### src/rtl/pswd_writer.sv
// pswd_writer: two-pass password entry and single-cycle write to the password store
module pswd_writer #(
  parameter int TIMEOUT_CYCLES = 50_000_000
) (
  input  logic        clk,
  input  logic        reset,
  input  logic        authorise_bit,
  input  logic        change_req,
  input  logic [3:0]  in_toggle,
  input  logic        push_button,
  input  logic [3:0]  internalid,
  input  logic        logout,
  output logic        wr_en,
  output logic [3:0]  wr_addr,
  output logic [15:0] wr_data,
  output logic        busy,
  output logic        done,
  output logic        error,
  output logic [1:0]  entry_phase
);
  localparam int TW = $clog2(TIMEOUT_CYCLES);
  localparam logic [TW-1:0] T_MAX = TW'(TIMEOUT_CYCLES - 1);
  typedef enum logic [2:0] {IDLE, ENTER1, ENTER2, WRITE, DONE, ERROR} state_t;
  state_t r_state, w_next;
  logic          r_pb_prev;
  logic [1:0]    r_nib_cnt;
  logic [15:0]   r_pw1, r_pw2;
  logic [3:0]    r_addr;
  logic [TW-1:0] r_timer;
  logic          r_wr_en, r_busy, r_done, r_error;
  logic [3:0]    r_wr_addr;
  logic [15:0]   r_wr_data;
  logic [1:0]    r_phase;
  logic          w_press, w_abort, w_entry, w_start, w_match;
  logic [15:0]   w_shift;
  assign w_press = push_button & ~r_pb_prev;
  assign w_abort = logout | ~authorise_bit;
  assign w_entry = (r_state == ENTER1) || (r_state == ENTER2);
  assign w_start = (r_state == IDLE) && change_req && authorise_bit;
  assign w_shift = {(r_state == ENTER1) ? r_pw1[11:0] : r_pw2[11:0], in_toggle};
  assign w_match = (w_shift == r_pw1) && (w_shift != 16'h0000);
  // next state: abort beats a press, a press beats the timeout
  always_comb begin
    w_next = r_state;
    unique case (r_state)
      IDLE:    w_next = change_req ? (authorise_bit ? ENTER1 : ERROR) : IDLE;
      ENTER1:  w_next = w_abort ? IDLE : w_press ? ((r_nib_cnt == 2'd3) ? ENTER2 : ENTER1) :
                        (r_timer == T_MAX) ? ERROR : ENTER1;
      ENTER2:  w_next = w_abort ? IDLE : w_press ? ((r_nib_cnt == 2'd3) ? (w_match ? WRITE : ERROR) : ENTER2) :
                        (r_timer == T_MAX) ? ERROR : ENTER2;
      WRITE:   w_next = DONE;
      DONE:    w_next = IDLE;
      ERROR:   w_next = IDLE;
      default: w_next = IDLE;
    endcase
  end
  // state register
  always_ff @(posedge clk) begin
    if (reset) r_state <= IDLE;
    else       r_state <= w_next;
  end
  // entry datapath: edge detect, nibble capture, timer
  always_ff @(posedge clk) begin
    if (reset) begin
      r_pb_prev <= 1'b0;
      r_nib_cnt <= '0;
      r_pw1     <= '0;
      r_pw2     <= '0;
      r_addr    <= '0;
      r_timer   <= '0;
    end else begin
      r_pb_prev <= push_button;
      if (w_start) begin
        r_addr    <= internalid;
        r_nib_cnt <= '0;
        r_timer   <= '0;
        r_pw1     <= '0;
        r_pw2     <= '0;
      end else if (w_entry) begin
        if (w_abort) begin
          r_nib_cnt <= '0;
          r_timer   <= '0;
          r_pw1     <= '0;
          r_pw2     <= '0;
        end else if (w_press) begin
          r_nib_cnt <= r_nib_cnt + 2'd1;
          r_timer   <= '0;
          if (r_state == ENTER1) r_pw1 <= w_shift;
          else                   r_pw2 <= w_shift;
        end else begin
          r_timer <= r_timer + 1'b1;
        end
      end
    end
  end
  // registered Moore outputs decoded from the upcoming state
  always_ff @(posedge clk) begin
    if (reset) begin
      r_wr_en   <= 1'b0;
      r_wr_addr <= '0;
      r_wr_data <= '0;
      r_busy    <= 1'b0;
      r_done    <= 1'b0;
      r_error   <= 1'b0;
      r_phase   <= '0;
    end else begin
      r_wr_en   <= w_next == WRITE;
      r_wr_addr <= (w_next == WRITE) ? r_addr : '0;
      r_wr_data <= (w_next == WRITE) ? r_pw1 : '0;
      r_busy    <= w_next != IDLE;
      r_done    <= w_next == DONE;
      r_error   <= w_next == ERROR;
      r_phase   <= (w_next == IDLE) ? 2'd0 : (w_next == ENTER1) ? 2'd1 : (w_next == ENTER2) ? 2'd2 : 2'd3;
    end
  end
  assign wr_en       = r_wr_en;
  assign wr_addr     = r_wr_addr;
  assign wr_data     = r_wr_data;
  assign busy        = r_busy;
  assign done        = r_done;
  assign error       = r_error;
  assign entry_phase = r_phase;
endmodule

### config.mk
export PLATFORM = ihp-sg13g2
export DESIGN_NAME = pswd_writer
export DESIGN_NICKNAME = d
export VERILOG_FILES = /design/src/rtl/pswd_writer.sv
export SDC_FILE = /design/constraint.sdc
export NUM_CORES = 1
export LEC_CHECK = 0
export BUFFER_PORTS_ARGS = -buffer_cell sg13g2_buf_2
export CORE_ASPECT_RATIO = 1.5
export CORE_MARGIN = 22
export CORE_UTILIZATION = 40
export CTS_BUF_LIST = sg13g2_buf_16
export DETAILED_ROUTE_END_ITERATION = 16
export PLACE_DENSITY_LB_ADDON = 0.3
export SLEW_MARGIN = 20
export SYNTH_ARGS = -nofsm -noshare
export SYNTH_HDL_FRONTEND = slang
export SYNTH_SLANG_ARGS = --single-unit
### constraint.sdc
create_clock -name clk -period 3.65 [get_ports clk]
set_input_delay 0.73 -clock clk [delete_from_list [all_inputs] [get_ports clk]]
set_output_delay 0.73 -clock clk [all_outputs]
set_load 0.1 [all_outputs]
Word level (Yosys, flattened, before mapping)
Cells that the tools add are included.
- add/subtract/negate cells: 2
- equal/unequal tests: 12
- multiplexer cells: 25
- bitwise gates (word level): 5
- reductions and logical operators: 17
- operators with widths (kind ; count):
    26-bit 2-to-1 mux ; 2
    12-bit 2-to-1 mux ; 4
    16-bit 2-to-1 mux ; 3
    3-bit 2-to-1 mux ; 10
    26-bit by 1-bit adder with 26-bit output (second input constant) ; 1
    26-bit equality test (second input constant) ; 1
    16-bit equality test ; 1
    16-bit nonzero test ; 1
    3-bit by 2-bit equality test with 1-bit output (second input constant) ; 4
    3-bit one-hot mux with 4 select lines ; 1
    3-bit by 1-bit equality test with 1-bit output (second input constant) ; 2
    3-bit equality test (second input constant) ; 2
    3-bit zero test ; 2
    2-bit 2-to-1 mux ; 3
    3-bit AND reduction ; 2
    2-bit OR reduction ; 3
    2-bit nonzero test ; 2
    1-bit logical AND ; 3
    1-bit NOT ; 3
    3-bit nonzero test ; 1
    3-bit OR reduction ; 1
    2-bit by 1-bit adder with 2-bit output (second input constant) ; 1
    2-bit equality test (second input constant) ; 1
    1-bit 2-to-1 mux ; 2
    5 further kinds ; 5
- register bits after elaboration: 90
- bits of input ports: 14
- output and inout bits: 26
- logic and storage cells: 76

Logic depth before layout (Yosys ltp)
Gate-level depths: netlist of run 1.
- word-level depth: 12
- gate-level depth with buffers: 10
- mapped depth without buffers: 6

Least setup slack after synthesis of run 1
OpenSTA, ideal clock, no wires.
- kind: input to register
- from: input in_toggle[0]
- to: register r_wr_addr[0] (netlist: wr_addr[0])
- setup time: 0.126 ns
- data arrival time: 1.607 ns
- required time: 3.524 ns
- slack: 1.917 ns
- stages: 8
- buffers on the path: 2
- cells stage by stage: xor2_1 nor4_1 o21ai_1 nor4_1 nand4_1 buf_4 buf_16 nor3_2
- longest elaborated chain between the ends: 10
- elaborated cells between the ends (all ways): 11
- classes of those cells: eq/ne: 2; mux: 5; bitwise: 1; reduce/logical: 3
- ends and longest elaborated chain (item ; RTL line ; source):
    from (decl) ; 9 ; input logic [3:0] in_toggle,
    16-bit equality test / 16-bit nonzero test (equally long branches) ; 41 ; assign w_match = (w_shift == r_pw1) && (w_shift != 16'h0000);
    1-bit logical AND * ; 41 ;
    3-bit 2-to-1 mux * (4 in a row) ; 49 ; ENTER2: w_next = w_abort ? IDLE : w_press ? ((r_nib_cnt == 2'd3) ? (w_match ? WRITE : ERROR) : ENTER2) :
    3-bit one-hot mux with 4 select lines * ; 45 ; unique case (r_state)
    3-bit by 2-bit equality test with 1-bit output * ; 108 ; r_wr_addr <= (w_next == WRITE) ? r_addr : '0;
    1-bit NOT (no source line) * ; - ;
    2-bit OR reduction (no source line) * ; - ;
    to (signal assigned) ; 108 ;
    to (decl) ; 31 ; logic [3:0] r_wr_addr;
Mark *: on every way between the ends. The rest lies on a longest branch, timed or not.
A chain may end at the register's enable or synchronous reset.

Final worst setup path of run 1
- from: input in_toggle[0]
- to: register r_wr_addr[2] (netlist: wr_addr[2])
The elaborated chain is that of the path after synthesis.

==> impl_metrics.env, run 1 <==
export IMPL_finalMaxSlewViolations=0
export IMPL_status="finished with violations"
export IMPL_placed_area_um2=9230
export IMPL_end_kind="register"
export IMPL_path_cells="buf_2 > xor2_1 > nor4_1 > o21ai_1 > nor4_1 > nand4_1 > buf_1 > nor3_2"
export IMPL_power_density_nw_per_um2=240
export IMPL_p_leak_nw=748
export IMPL_rsz0062_at_grt="false"
export IMPL_wl_per_cell_um=22.8
export IMPL_worst_pin_slew_ns=0.546
export IMPL_grt_max_degree=17
export IMPL_whs_path_depth=2
export IMPL_reg2reg_depth=7
export IMPL_wl_metal2_mm=8.34
export IMPL_holdPathEnd="wr_addr[0]"
export IMPL_clk_latency_ns=0.21
export IMPL_grt_usage_pct=5.43
export IMPL_cts_reportedPaths_clkPinSlew_ns=0.02
export IMPL_crit_path_top_delay_cell="nand4_1"
export IMPL_ioPinCount=40
export IMPL_cp_arrival_ns=2.42
export IMPL_dp_hpwl_mm=11.1
export IMPL_tritoncts="built"
export IMPL_grt_pass1_vias=3575
export IMPL_drv_fanout=1
export IMPL_diodes=0
export IMPL_top_layer_used="Metal4"
export IMPL_stdcell_count=621
export IMPL_tns_ns=0
export IMPL_ctsResizeCount=0
export IMPL_nets=631
export IMPL_cp_required_ns=3.73
export IMPL_violations="max-fanout violations"
export IMPL_path_common_cell="nor4_1"
export IMPL_fin_hold_ws_ns=0.285
export IMPL_synthCells=489
export IMPL_grt_pass1_wl_mm=22.7
export IMPL_gp_congestion=0.501
export IMPL_portBuffers=39
export IMPL_route_detailed_drc=0
export IMPL_slew_headroom_pct=78.2
export IMPL_wl_metal3_mm=5.36
export IMPL_cap_violations=0
export IMPL_critPathKind="input pin to register"
export IMPL_antenna_found_initial=0
export IMPL_seq_area_frac_synth_pct=50.7
export IMPL_yosysTopAreaCell="dfrbpq_1"
export IMPL_yosys_register_bits=90
export IMPL_ctsLongestPathBuffers=2
export IMPL_vias=3529
export IMPL_rrSetupSlack_ns=1.62
export IMPL_synthTopCellsByArea="dfrbpq_1, nor2_1, nor3_2"
export IMPL_n_tap_cell=0
export IMPL_cp_num_buf_inv=2
export IMPL_cp_max_fo=8
export IMPL_std_cell_rows=47
export IMPL_synth_ff_type="dfrbpq_1"
export IMPL_coreArea_um2=21300
export IMPL_die_w_um=164
export IMPL_die_area_um2=36900
export IMPL_rr_endpoint="wr_addr[2]"
export IMPL_syn_avg_cell_area_um2=17.8
export IMPL_fin_skew_ns=0.00628
export IMPL_dr_pass1_iters=4
export IMPL_mostFrequentLayoutCells="dfrbpq_1, tiehi, nor2_1"
export IMPL_cts_hold_buffers=0
export IMPL_max_freq_mhz=427
export IMPL_first_iter_violations=154
export IMPL_drive_gt1_share_pct=15.5
export IMPL_min_period_ns=2.34
export IMPL_cts_root_buffer="buf_16"
export IMPL_max_stage_delay_ns=0.50
export IMPL_yosys_warnings=1
export IMPL_synth_cell_types=40
export IMPL_postCtsSetupRepairBufs=0
export IMPL_r2r_start="r_pw1[0]"
export IMPL_area_growth_pct=15.3
export IMPL_hold_path_startpoint="r_addr[0]"
export IMPL_wirelength_mm=14.2
export IMPL_postRouteAntennaNets=0
export IMPL_min_path_type="register to register"
export IMPL_viasPerCell=5.68
export IMPL_cts_buffers=17
export IMPL_start_util_pct=40.8
export IMPL_h_tree_depth=4
export IMPL_cp_top_family="simple AND/OR/NAND/NOR gates"
export IMPL_cp_start_kind="input pin"
export IMPL_finalCritPeriodShare_pct=64.1
export IMPL_synth_top_area_share_pct=50.7
export IMPL_wl_metal4_um=466
export IMPL_fp_dieH_um=225
export IMPL_irDropWorstVdd_v=0.00492
export IMPL_finalPower_w=0.00241
export IMPL_final_area_um2=10000
export IMPL_hold_viol=0
export IMPL_cts_sinks=90
export IMPL_setup_viol=0
export IMPL_dp_cells=598
export IMPL_synthesis_area_um2=8700
export IMPL_grt_ovfl_total=0
[registers in the layout, indices dropped and copies added, names as in the netlist]
| signal | cells |
|---|---|
| busy | 1 |
| r_addr | 4 |
| r_timer | 26 |
| entry_phase | 2 |
| r_pw2 | 12 |
| wr_addr | 4 |
| wr_data | 16 |
| r_pb_prev | 1 |
| done | 1 |
| r_state | 3 |
| r_nib_cnt | 2 |
| wr_en | 1 |
| error | 1 |
| r_pw1 | 16 |
[kinds of logic (layout without fill, tap and decap cells)]
| family | count (synthesis) | in the layout | synth area share, % |
|---|---|---|---|
| XOR/XNOR | 38 | 38 | 6.34 |
| AO/OA/AOI/OAI | 66 | 66 | 7.95 |
| other | 1 | 90 | 0.0834 |
| AND/OR/NAND/NOR | 222 | 222 | 25.6 |
| buffers and inverters | 71 | 114 | 9.13 |
| flip-flops | 90 | 90 | 50.7 |
| multiplexers | 1 | 1 | 0.208 |
[through the flow]
stage | utilization (%) | worst slack, ns
2_1_floorplan | - | 1.92
3_3_place_gp | 43.3 | 1.17
3_5_place_dp | 43.3 | 1.05
4_1_cts | 47.1 | 1.29
5_1_grt | 47.1 | 1.20
6_report | 47.1 | 1.31
[worst min-delay path, stage by stage (launching register included)]
cell and delay [ns]:
dfrbpq_1 0.16, inv_1 0.05, nor3_2 0.04
[cell usage after synthesis (2+ instances only)]
| cell type | number |
|---|---|
| nand2_2 | 2 |
| a21o_1 | 2 |
| nor4_1 | 12 |
| nor3_1 | 7 |
| or4_1 | 2 |
| inv_1 | 30 |
| o21ai_1 | 11 |
| nor2_1 | 72 |
| a21oi_1 | 15 |
| nor3_2 | 24 |
| dfrbpq_1 | 90 |
| buf_8 | 7 |
| nand2b_1 | 8 |
| nand3_1 | 17 |
| nor2_2 | 5 |
| and4_1 | 5 |
| or3_1 | 7 |
| buf_1 | 11 |
| nor2b_2 | 2 |
| buf_2 | 6 |
| buf_16 | 3 |
| or2_1 | 6 |
| and3_1 | 6 |
| xnor2_1 | 13 |
| a22oi_1 | 33 |
| buf_4 | 13 |
| nor2b_1 | 8 |
| and2_1 | 4 |
| nor4_2 | 3 |
| a221oi_1 | 4 |
| nand2_1 | 17 |
| nand4_1 | 12 |
| xor2_1 | 25 |
[per-layer routing]
layer	vias to the layer above	GRT usage, %
Metal1	1909	-
Metal5	-	0
Metal2	1550	15.0
Metal3	70	7.35
Metal4	0	0.230
[worst max path at each step]
stage,startpoint,to,depth (start not counted)
detailed placement,in_toggle[0],wr_data[0],8
global placement,in_toggle[0],wr_data[5],8
CTS,in_toggle[0],wr_addr[2],8
finish,in_toggle[0],wr_addr[2],8
global route,in_toggle[3],wr_data[0],8
floorplan,in_toggle[0],wr_addr[0],8
[where the power goes]
| part | internal (W) | switching (W) |
|---|---|---|
| Clock | 0.000676 | 0.000297 |
| Combinational | 0.0000214 | 0.0000608 |
| Sequential | 0.00135 | 0.00000312 |
| Total | 0.00204 | 0.000361 |
[final cells by class]
class                   instances  area (um2)
fillers                      1275       11300
flip-flops and latches         90        4410
multi-input cells             327        3490
clock buffers                  17         771
tie cells                      90         653
repair buffers                 60         506
inverters                      31         171
clock inverters                 6        32.7
No activity file was read; power rests on OpenSTA's default activity.
==> run 2: changes to the inputs <==
--- a/config.mk
+++ b/config.mk
@@ -5,6 +5,7 @@
 export SDC_FILE = /design/constraint.sdc
 export NUM_CORES = 1
 export LEC_CHECK = 0
+export ABC_AREA = 1
 export BUFFER_PORTS_ARGS = -buffer_cell sg13g2_buf_2
 export CORE_ASPECT_RATIO = 1.5
 export CORE_MARGIN = 22
==> constraint.sdc (replaced) <==
create_clock -name clk -period 2 [get_ports clk]
set_input_delay 0.4 -clock clk [delete_from_list [all_inputs] [get_ports clk]]
set_output_delay 0.4 -clock clk [all_outputs]
set_load 0.1 [all_outputs]
==> run 2 against run 1 <==
  * The flow still finishes with violations (max-fanout violations)
  * Worst hold slack is essentially flat
  * Synthesized cell count up 8.6%
  * Critical path depth grew 10
  * First-iteration DRC count increased by 47%
  * Cell area increased by 0.87%
  * Clock power increased by 82%
  * Sequential power grew 86%
  * Total power up 89%
  * Global-route usage increased by 0.067 points
  * Largest power group unchanged
==> impl_metrics.env, run 2 <==
export IMPL_vias=3689
export IMPL_fin_ws_ns=0.196
export IMPL_seq_area_frac_synth_pct=53.0
export IMPL_die_w_um=162
export IMPL_irDropWorstVdd_v=0.00762
export IMPL_syn_avg_cell_area_um2=15.7
export IMPL_synthesis_area_um2=8310
export IMPL_tns_ns=0
export IMPL_clk_latency_ns=0.21
export IMPL_grt_pass1_wl_mm=22.4
export IMPL_drive_gt1_share_pct=17.4
export IMPL_min_path_type="register to register"
export IMPL_grt_usage_pct=5.50
export IMPL_yosysMostFrequentCell="dfrbpq_1"
export IMPL_slew_headroom_pct=87.5
export IMPL_coreArea_um2=20400
export IMPL_drv_fanout=1
export IMPL_power_density_nw_per_um2=449
export IMPL_finalMaxSlewViolations=0
export IMPL_largest_register_ff_count=26
export IMPL_ioPinCount=40
export IMPL_max_freq_mhz=554
export IMPL_nets=710
export IMPL_h_tree_depth=4
export IMPL_wirelength_mm=13.6
export IMPL_cts_root_buffer="buf_16"
export IMPL_dp_cells=674
export IMPL_critPathLaunch="r_state[0]"
export IMPL_cts_reportedPaths_clkPinSlew_ns=0.02
export IMPL_violations="max-fanout violations"
export IMPL_die_area_um2=35700
export IMPL_grt_ovfl_total=0
export IMPL_ctsLongestPathBuffers=2
export IMPL_yosys_register_bits=90
export IMPL_stdcell_count=700
export IMPL_diodes=0
export IMPL_wl_per_cell_um=19.5
export IMPL_rr_endpoint="wr_data[1]"
export IMPL_first_iter_violations=226
export IMPL_grt_pass1_vias=3660
export IMPL_fp_dieH_um=221
export IMPL_dp_hpwl_mm=11.0
export IMPL_endpoint="wr_data[1]"
export IMPL_grt_max_degree=17
export IMPL_finalCritPeriodShare_pct=90.2
export IMPL_synthTopCellsByArea="dfrbpq_1, nand2_1, a21oi_1"
export IMPL_cap_violations=0
export IMPL_cp_max_fo=8
export IMPL_grtUsagemetal4_pct=0.115
export IMPL_reg2reg_depth=18
export IMPL_viasPerCell=5.27
export IMPL_antenna_found_initial=0
export IMPL_cts_buffers=17
export IMPL_postRouteAntennaNets=0
export IMPL_route_detailed_drc=0
export IMPL_portBuffers=39
export IMPL_synthCells=531
export IMPL_yosys_top_cells_count="dfrbpq_1, nand2_1, inv_1, nor2_1, a21oi_1"
export IMPL_setup_viol=0
export IMPL_tritoncts="built"
export IMPL_status="finished with violations"
export IMPL_finalPower_w=0.00455
export IMPL_grt_use_metal3_pct=6.96
export IMPL_rrSetupSlack_ns=0.20
export IMPL_area_growth_pct=21.8
export IMPL_critPathKind="register to register"
export IMPL_metal2_usage_pct=16.1
export IMPL_worst_pin_slew_ns=0.312
export IMPL_yosysTopAreaCell="dfrbpq_1"
export IMPL_final_util_pct=49.5
export IMPL_end_kind="register"
export IMPL_synth_cell_types=30
export IMPL_mostFrequentLayoutCells="dfrbpq_1, tiehi, nand2_1"
export IMPL_hold_viol=0
export IMPL_cts_hold_buffers=0
export IMPL_synth_ff_type="dfrbpq_1"
export IMPL_synth_top_area_share_pct=53.0
export IMPL_post_place_ws_ns=0.134
export IMPL_std_cell_rows=46
export IMPL_p_leak_nw=693
export IMPL_grt_busiest_layer="Metal2"
export IMPL_cp_arrival_ns=1.90
export IMPL_cts_sinks=90
export IMPL_min_period_ns=1.80
export IMPL_gp_congestion=0.470
export IMPL_yosys_warnings=1
export IMPL_cp_required_ns=2.09
export IMPL_r2r_start="r_state[0]"
export IMPL_dr_pass1_iters=4
export IMPL_n_tap_cell=0
export IMPL_start_util_pct=40.7
export IMPL_largest_register="r_timer"
export IMPL_fin_skew_ns=0.00555
export IMPL_cp_start_kind="register"
==> run 2: cell types whose count changed after synthesis, moves of 11 or more <==
| cell | before | now |
|---|---|---|
| nand2_1 | 17 | 76 |
| nor3_2 | 24 | 2 |
| nand3_1 | 17 | 34 |
| nor2_1 | 72 | 54 |
| a22oi_1 | 33 | 1 |
| nor3_1 | 7 | 25 |
| xor2_1 | 25 | 0 |
| nand4_1 | 12 | 1 |
| nor2b_2 | 2 | 21 |
| o21ai_1 | 11 | 34 |
| inv_1 | 30 | 61 |
| a21oi_1 | 15 | 49 |
| nand2_2 | 2 | 14 |
==> run 2: layout make-up <==
class	count	area, um2
Clock inverter	6	32.7
Clock buffer	17	771
Inverter	69	394
Sequential cell	90	4410
Fill cell	1213	10300
Tie cell	90	653
Timing Repair Buffer	73	670
Multi-Input combinational cell	355	3190
==> run 2: how the worst min path moves through the flow <==
stage,start,depth (start not counted),endpoint
2_1_floorplan,r_timer[19],2,r_timer[19]
3_3_place_gp,r_timer[19],2,r_timer[19]
3_5_place_dp,r_addr[2],1,wr_addr[2]
4_1_cts,r_addr[2],1,wr_addr[2]
5_1_grt,r_addr[2],1,wr_addr[2]
6_report,r_nib_cnt[1],2,r_nib_cnt[1]
==> run 2: routing by layer <==
layer / up-vias / wire (um)
Metal4: 0 / 940
Metal1: 2023 / -
Metal2: 1560 / 7890
Metal3: 106 / 4790
Metal5: - / 0
==> run 2: timing repair <==
item                                    4_1_cts  5_1_grt
endpoints found under the hold margin         0        0
resized for setup                             0        5
endpoints found under the setup margin        0       16
setup buffers                                 0        3
==> run 2: critical path, cell delays in order (launching register included) <==
cell and delay [ns]:
dfrbpq_1 0.20, inv_4 0.04, nor2_2 0.09, nand2_2 0.14, buf_1 0.10, buf_1 0.10, nand2_2 0.04, and2_1 0.12
nor2_1 0.05, nor2_1 0.06, nor2b_1 0.10, nand3_1 0.11, nand2_1 0.06, nand2_2 0.05, nand2_2 0.04, nand3_1 0.10
buf_8 0.12, buf_4 0.11, nor2b_2 0.05
==> run 2: logic make-up (layout without fill, tap and decap cells) <==
family / count (synthesis) / after routing / share of synthesized area, %
other cells: 1 / 90 / 0.0873
compound gates: 87 / 87 / 9.71
simple gates: 260 / 260 / 27.3
flops: 90 / 90 / 53.0
xor+xnor: 8 / 8 / 1.40
buf+inv: 85 / 165 / 8.51
==> run 2: report_power, final <==
part / total (W) / switching [W] / internal (W)
clock network: 0.00177 / 0.000533 / 0.00123
logic: 0.000273 / 0.000178 / 0.0000946
registers: 0.00251 / 0.0000174 / 0.00249
==> run 2: stage by stage <==
step / cell area (um2) / hold slack [ns]
after floorplan: 8960 / 0.265
after global routing: 10100 / 0.302
final: 10100 / 0.285
after CTS: 10100 / 0.290
after global placement: 9270 / 0.276
after detailed placement: 9270 / 0.282
==> run 3: changes to the inputs <==
--- a/config.mk
+++ b/config.mk
@@ -8,7 +8,6 @@
 export ABC_AREA = 1
 export BUFFER_PORTS_ARGS = -buffer_cell sg13g2_buf_2
 export CORE_ASPECT_RATIO = 1.5
-export CORE_MARGIN = 22
 export CORE_UTILIZATION = 40
 export CTS_BUF_LIST = sg13g2_buf_16
 export DETAILED_ROUTE_END_ITERATION = 16
==> run 3 against run 2 <==
  * The run still ends with max-fanout violations unresolved
  * Global-route usage grew 0.63 points
  * Critical path type unchanged
  * Final cell count shrank 0.29%
  * Non-clock buffer count shrank 2
  * Clock skew grew 0.0036 ns
  * Cell area shrank 0.39%
  * Fmax grew 0.69%
  * Utilization is essentially flat
==> impl_metrics.env, run 3 (synthesis gave the netlist of run 2 again) <==
export IMPL_start_util_pct=40.8
export IMPL_largest_register="r_timer"
export IMPL_post_place_ws_ns=0.0619
export IMPL_antenna_found_initial=0
export IMPL_final_util_pct=49.5
export IMPL_seqCellArea_um2=4410
export IMPL_h_tree_depth=4
export IMPL_setup_viol=0
export IMPL_dp_hpwl_mm=11.1
export IMPL_drive_gt1_share_pct=17.0
export IMPL_holdPathEnd="wr_addr[3]"
export IMPL_p_clk_share_pct=38.9
export IMPL_finalCritPeriodShare_pct=89.6
export IMPL_grt_ovfl_total=0
export IMPL_cap_violations=0
export IMPL_n_tap_cell=0
export IMPL_cts_reportedPaths_clkPinSlew_ns=0.02
export IMPL_reg2reg_depth=19
export IMPL_wl_per_cell_um=19.7
export IMPL_final_fill_count=1218
export IMPL_fin_ws_ns=0.209
export IMPL_std_cell_rows=46
export IMPL_postRouteAntennaNets=0
export IMPL_grt_usage_pct=6.13
export IMPL_cts_root_buffer="buf_16"
export IMPL_grt_max_degree=17
export IMPL_rrSetupSlack_ns=0.21
export IMPL_hold_viol=0
export IMPL_seqPwrFrac_pct=55.1
export IMPL_fin_skew_ns=0.00920
export IMPL_max_freq_mhz=558
export IMPL_mostFrequentLayoutCells="dfrbpq_1, tiehi, nand2_1"
export IMPL_final_area_um2=10100
export IMPL_min_path_type="register to register"
export IMPL_p_leak_nw=687
export IMPL_drv_fanout=1
export IMPL_whs_path_depth=1
export IMPL_tritoncts="built"
export IMPL_area_growth_pct=21.3
export IMPL_r2r_start="r_state[0]"
export IMPL_first_iter_violations=197
export IMPL_route_detailed_drc=0
export IMPL_cp_required_ns=2.09
export IMPL_portBuffers=39
export IMPL_slew_headroom_pct=88.7
export IMPL_wirelength_mm=13.7
export IMPL_rr_endpoint="wr_data[5]"
export IMPL_status="finished with violations"
export IMPL_clk_latency_ns=0.22
export IMPL_die_w_um=153
export IMPL_cts_sinks=90
export IMPL_nets=708
export IMPL_irDropWorstVdd_v=0.00787
export IMPL_cp_arrival_ns=1.89
export IMPL_end_kind="register"
export IMPL_placed_area_um2=9250
export IMPL_fin_hold_ws_ns=0.287
export IMPL_finalMaxSlewViolations=0
export IMPL_hold_path_startpoint="r_addr[3]"
export IMPL_grt_pass1_vias=3706
export IMPL_cts_buffers=17
export IMPL_comb_power_share_pct=5.9
export IMPL_switching_share_pct=16.2
export IMPL_critPathKind="register to register"
export IMPL_viasPerCell=5.29
export IMPL_coreArea_um2=20400
export IMPL_gp_congestion=0.467
export IMPL_fp_dieH_um=212
export IMPL_cp_max_fo=8
export IMPL_largest_register_ff_count=26
export IMPL_cp_start_kind="register"
export IMPL_diodes=0
export IMPL_violations="max-fanout violations"
export IMPL_ctsLongestPathBuffers=2
export IMPL_power_density_nw_per_um2=452
export IMPL_min_period_ns=1.79
export IMPL_multi_input_area_um2=3190
export IMPL_grt_pass1_wl_mm=22.6
export IMPL_die_area_um2=32300
export IMPL_worst_pin_slew_ns=0.283
export IMPL_switchingPower_w=0.000736
export IMPL_dr_pass1_iters=4
export IMPL_ioPinCount=40
export IMPL_vias=3693
export IMPL_power_internal_w=0.00382
-- run 3: cell count changes in the layout (fill, tap and decap cells not counted), sizes merged --
cell,before,now
buf,90,88
-- run 3: power groups by stage --
stage / combinational [W] / clock [W] / sequential, W
CTS: 0.000267 / 0.00181 / 0.00251
global placement: 0.000263 / 0 / 0.00253
finish: 0.000271 / 0.00177 / 0.00251
detailed placement: 0.000266 / 0 / 0.00253
global route: 0.000304 / 0.00187 / 0.00251
floorplan: 0.000192 / 0 / 0.00254
-- run 3: worst max-delay path by stage --
| stage | start | cells past startpoint | end | slack [ns] |
|---|---|---|---|---|
| finish | r_state[0] | 19 | wr_data[5] | 0.21 |
| detailed placement | r_state[0] | 18 | wr_data[5] | 0.06 |
| floorplan | authorise_bit | 11 | wr_data[9] | 0.53 |
| CTS | r_state[0] | 18 | wr_data[5] | 0.04 |
| global placement | r_state[0] | 18 | wr_data[2] | 0.11 |
| global route | r_state[0] | 19 | wr_data[6] | -0.01 |
-- run 3: cell type report --
cell class / count / area share (%)
clock buffers: 17 / 7.65
inverters: 69 / 3.90
repair buffers: 71 / 6.24
tie cells: 90 / 6.48
clock inverters: 6 / 0.324
flip-flops and latches: 90 / 43.7
multi-input cells: 355 / 31.7
-- run 3: what timing repair did --
item | CTS | global route
endpoints found under the setup margin | 0 | 21
setup buffers | 0 | 2
resized for setup | 0 | 1
hold buffers | 0 | 0
-- run 3: routing by layer --
layer   vias up  GRT usage, %  wire length [um]
Metal5        -             0                 0
Metal4        0             0               533
Metal3       82          7.73              4690
Metal2     1596          18.2              8530
Metal1     2015             -                 -
-- run 3: worst max-delay path, stage by stage, from the launching register on --
cell and delay (ns):
dfrbpq_1 0.21, inv_4 0.04, nor2_2 0.11, nand2_2 0.10, buf_8 0.10, nand2_1 0.06
nand2_1 0.10, nand2_1 0.05, nand2_1 0.05, nor2_1 0.10, nand2_2 0.10, nor2_2 0.06
nand3_1 0.10, nand2_1 0.06, nand2_2 0.05, nand2_2 0.04, nand3_1 0.08, buf_4 0.11
buf_4 0.11, nor2b_2 0.05
-- run 3: metrics by stage --
stage	TNS (ns)	std cells	total power [W]
final	0	698	0.00455
after floorplan	0	620	0.00273
after global routing	-0.0730	698	0.00468
after detailed placement	0	673	0.00280
after CTS	0	696	0.00459
after global placement	0	673	0.00279
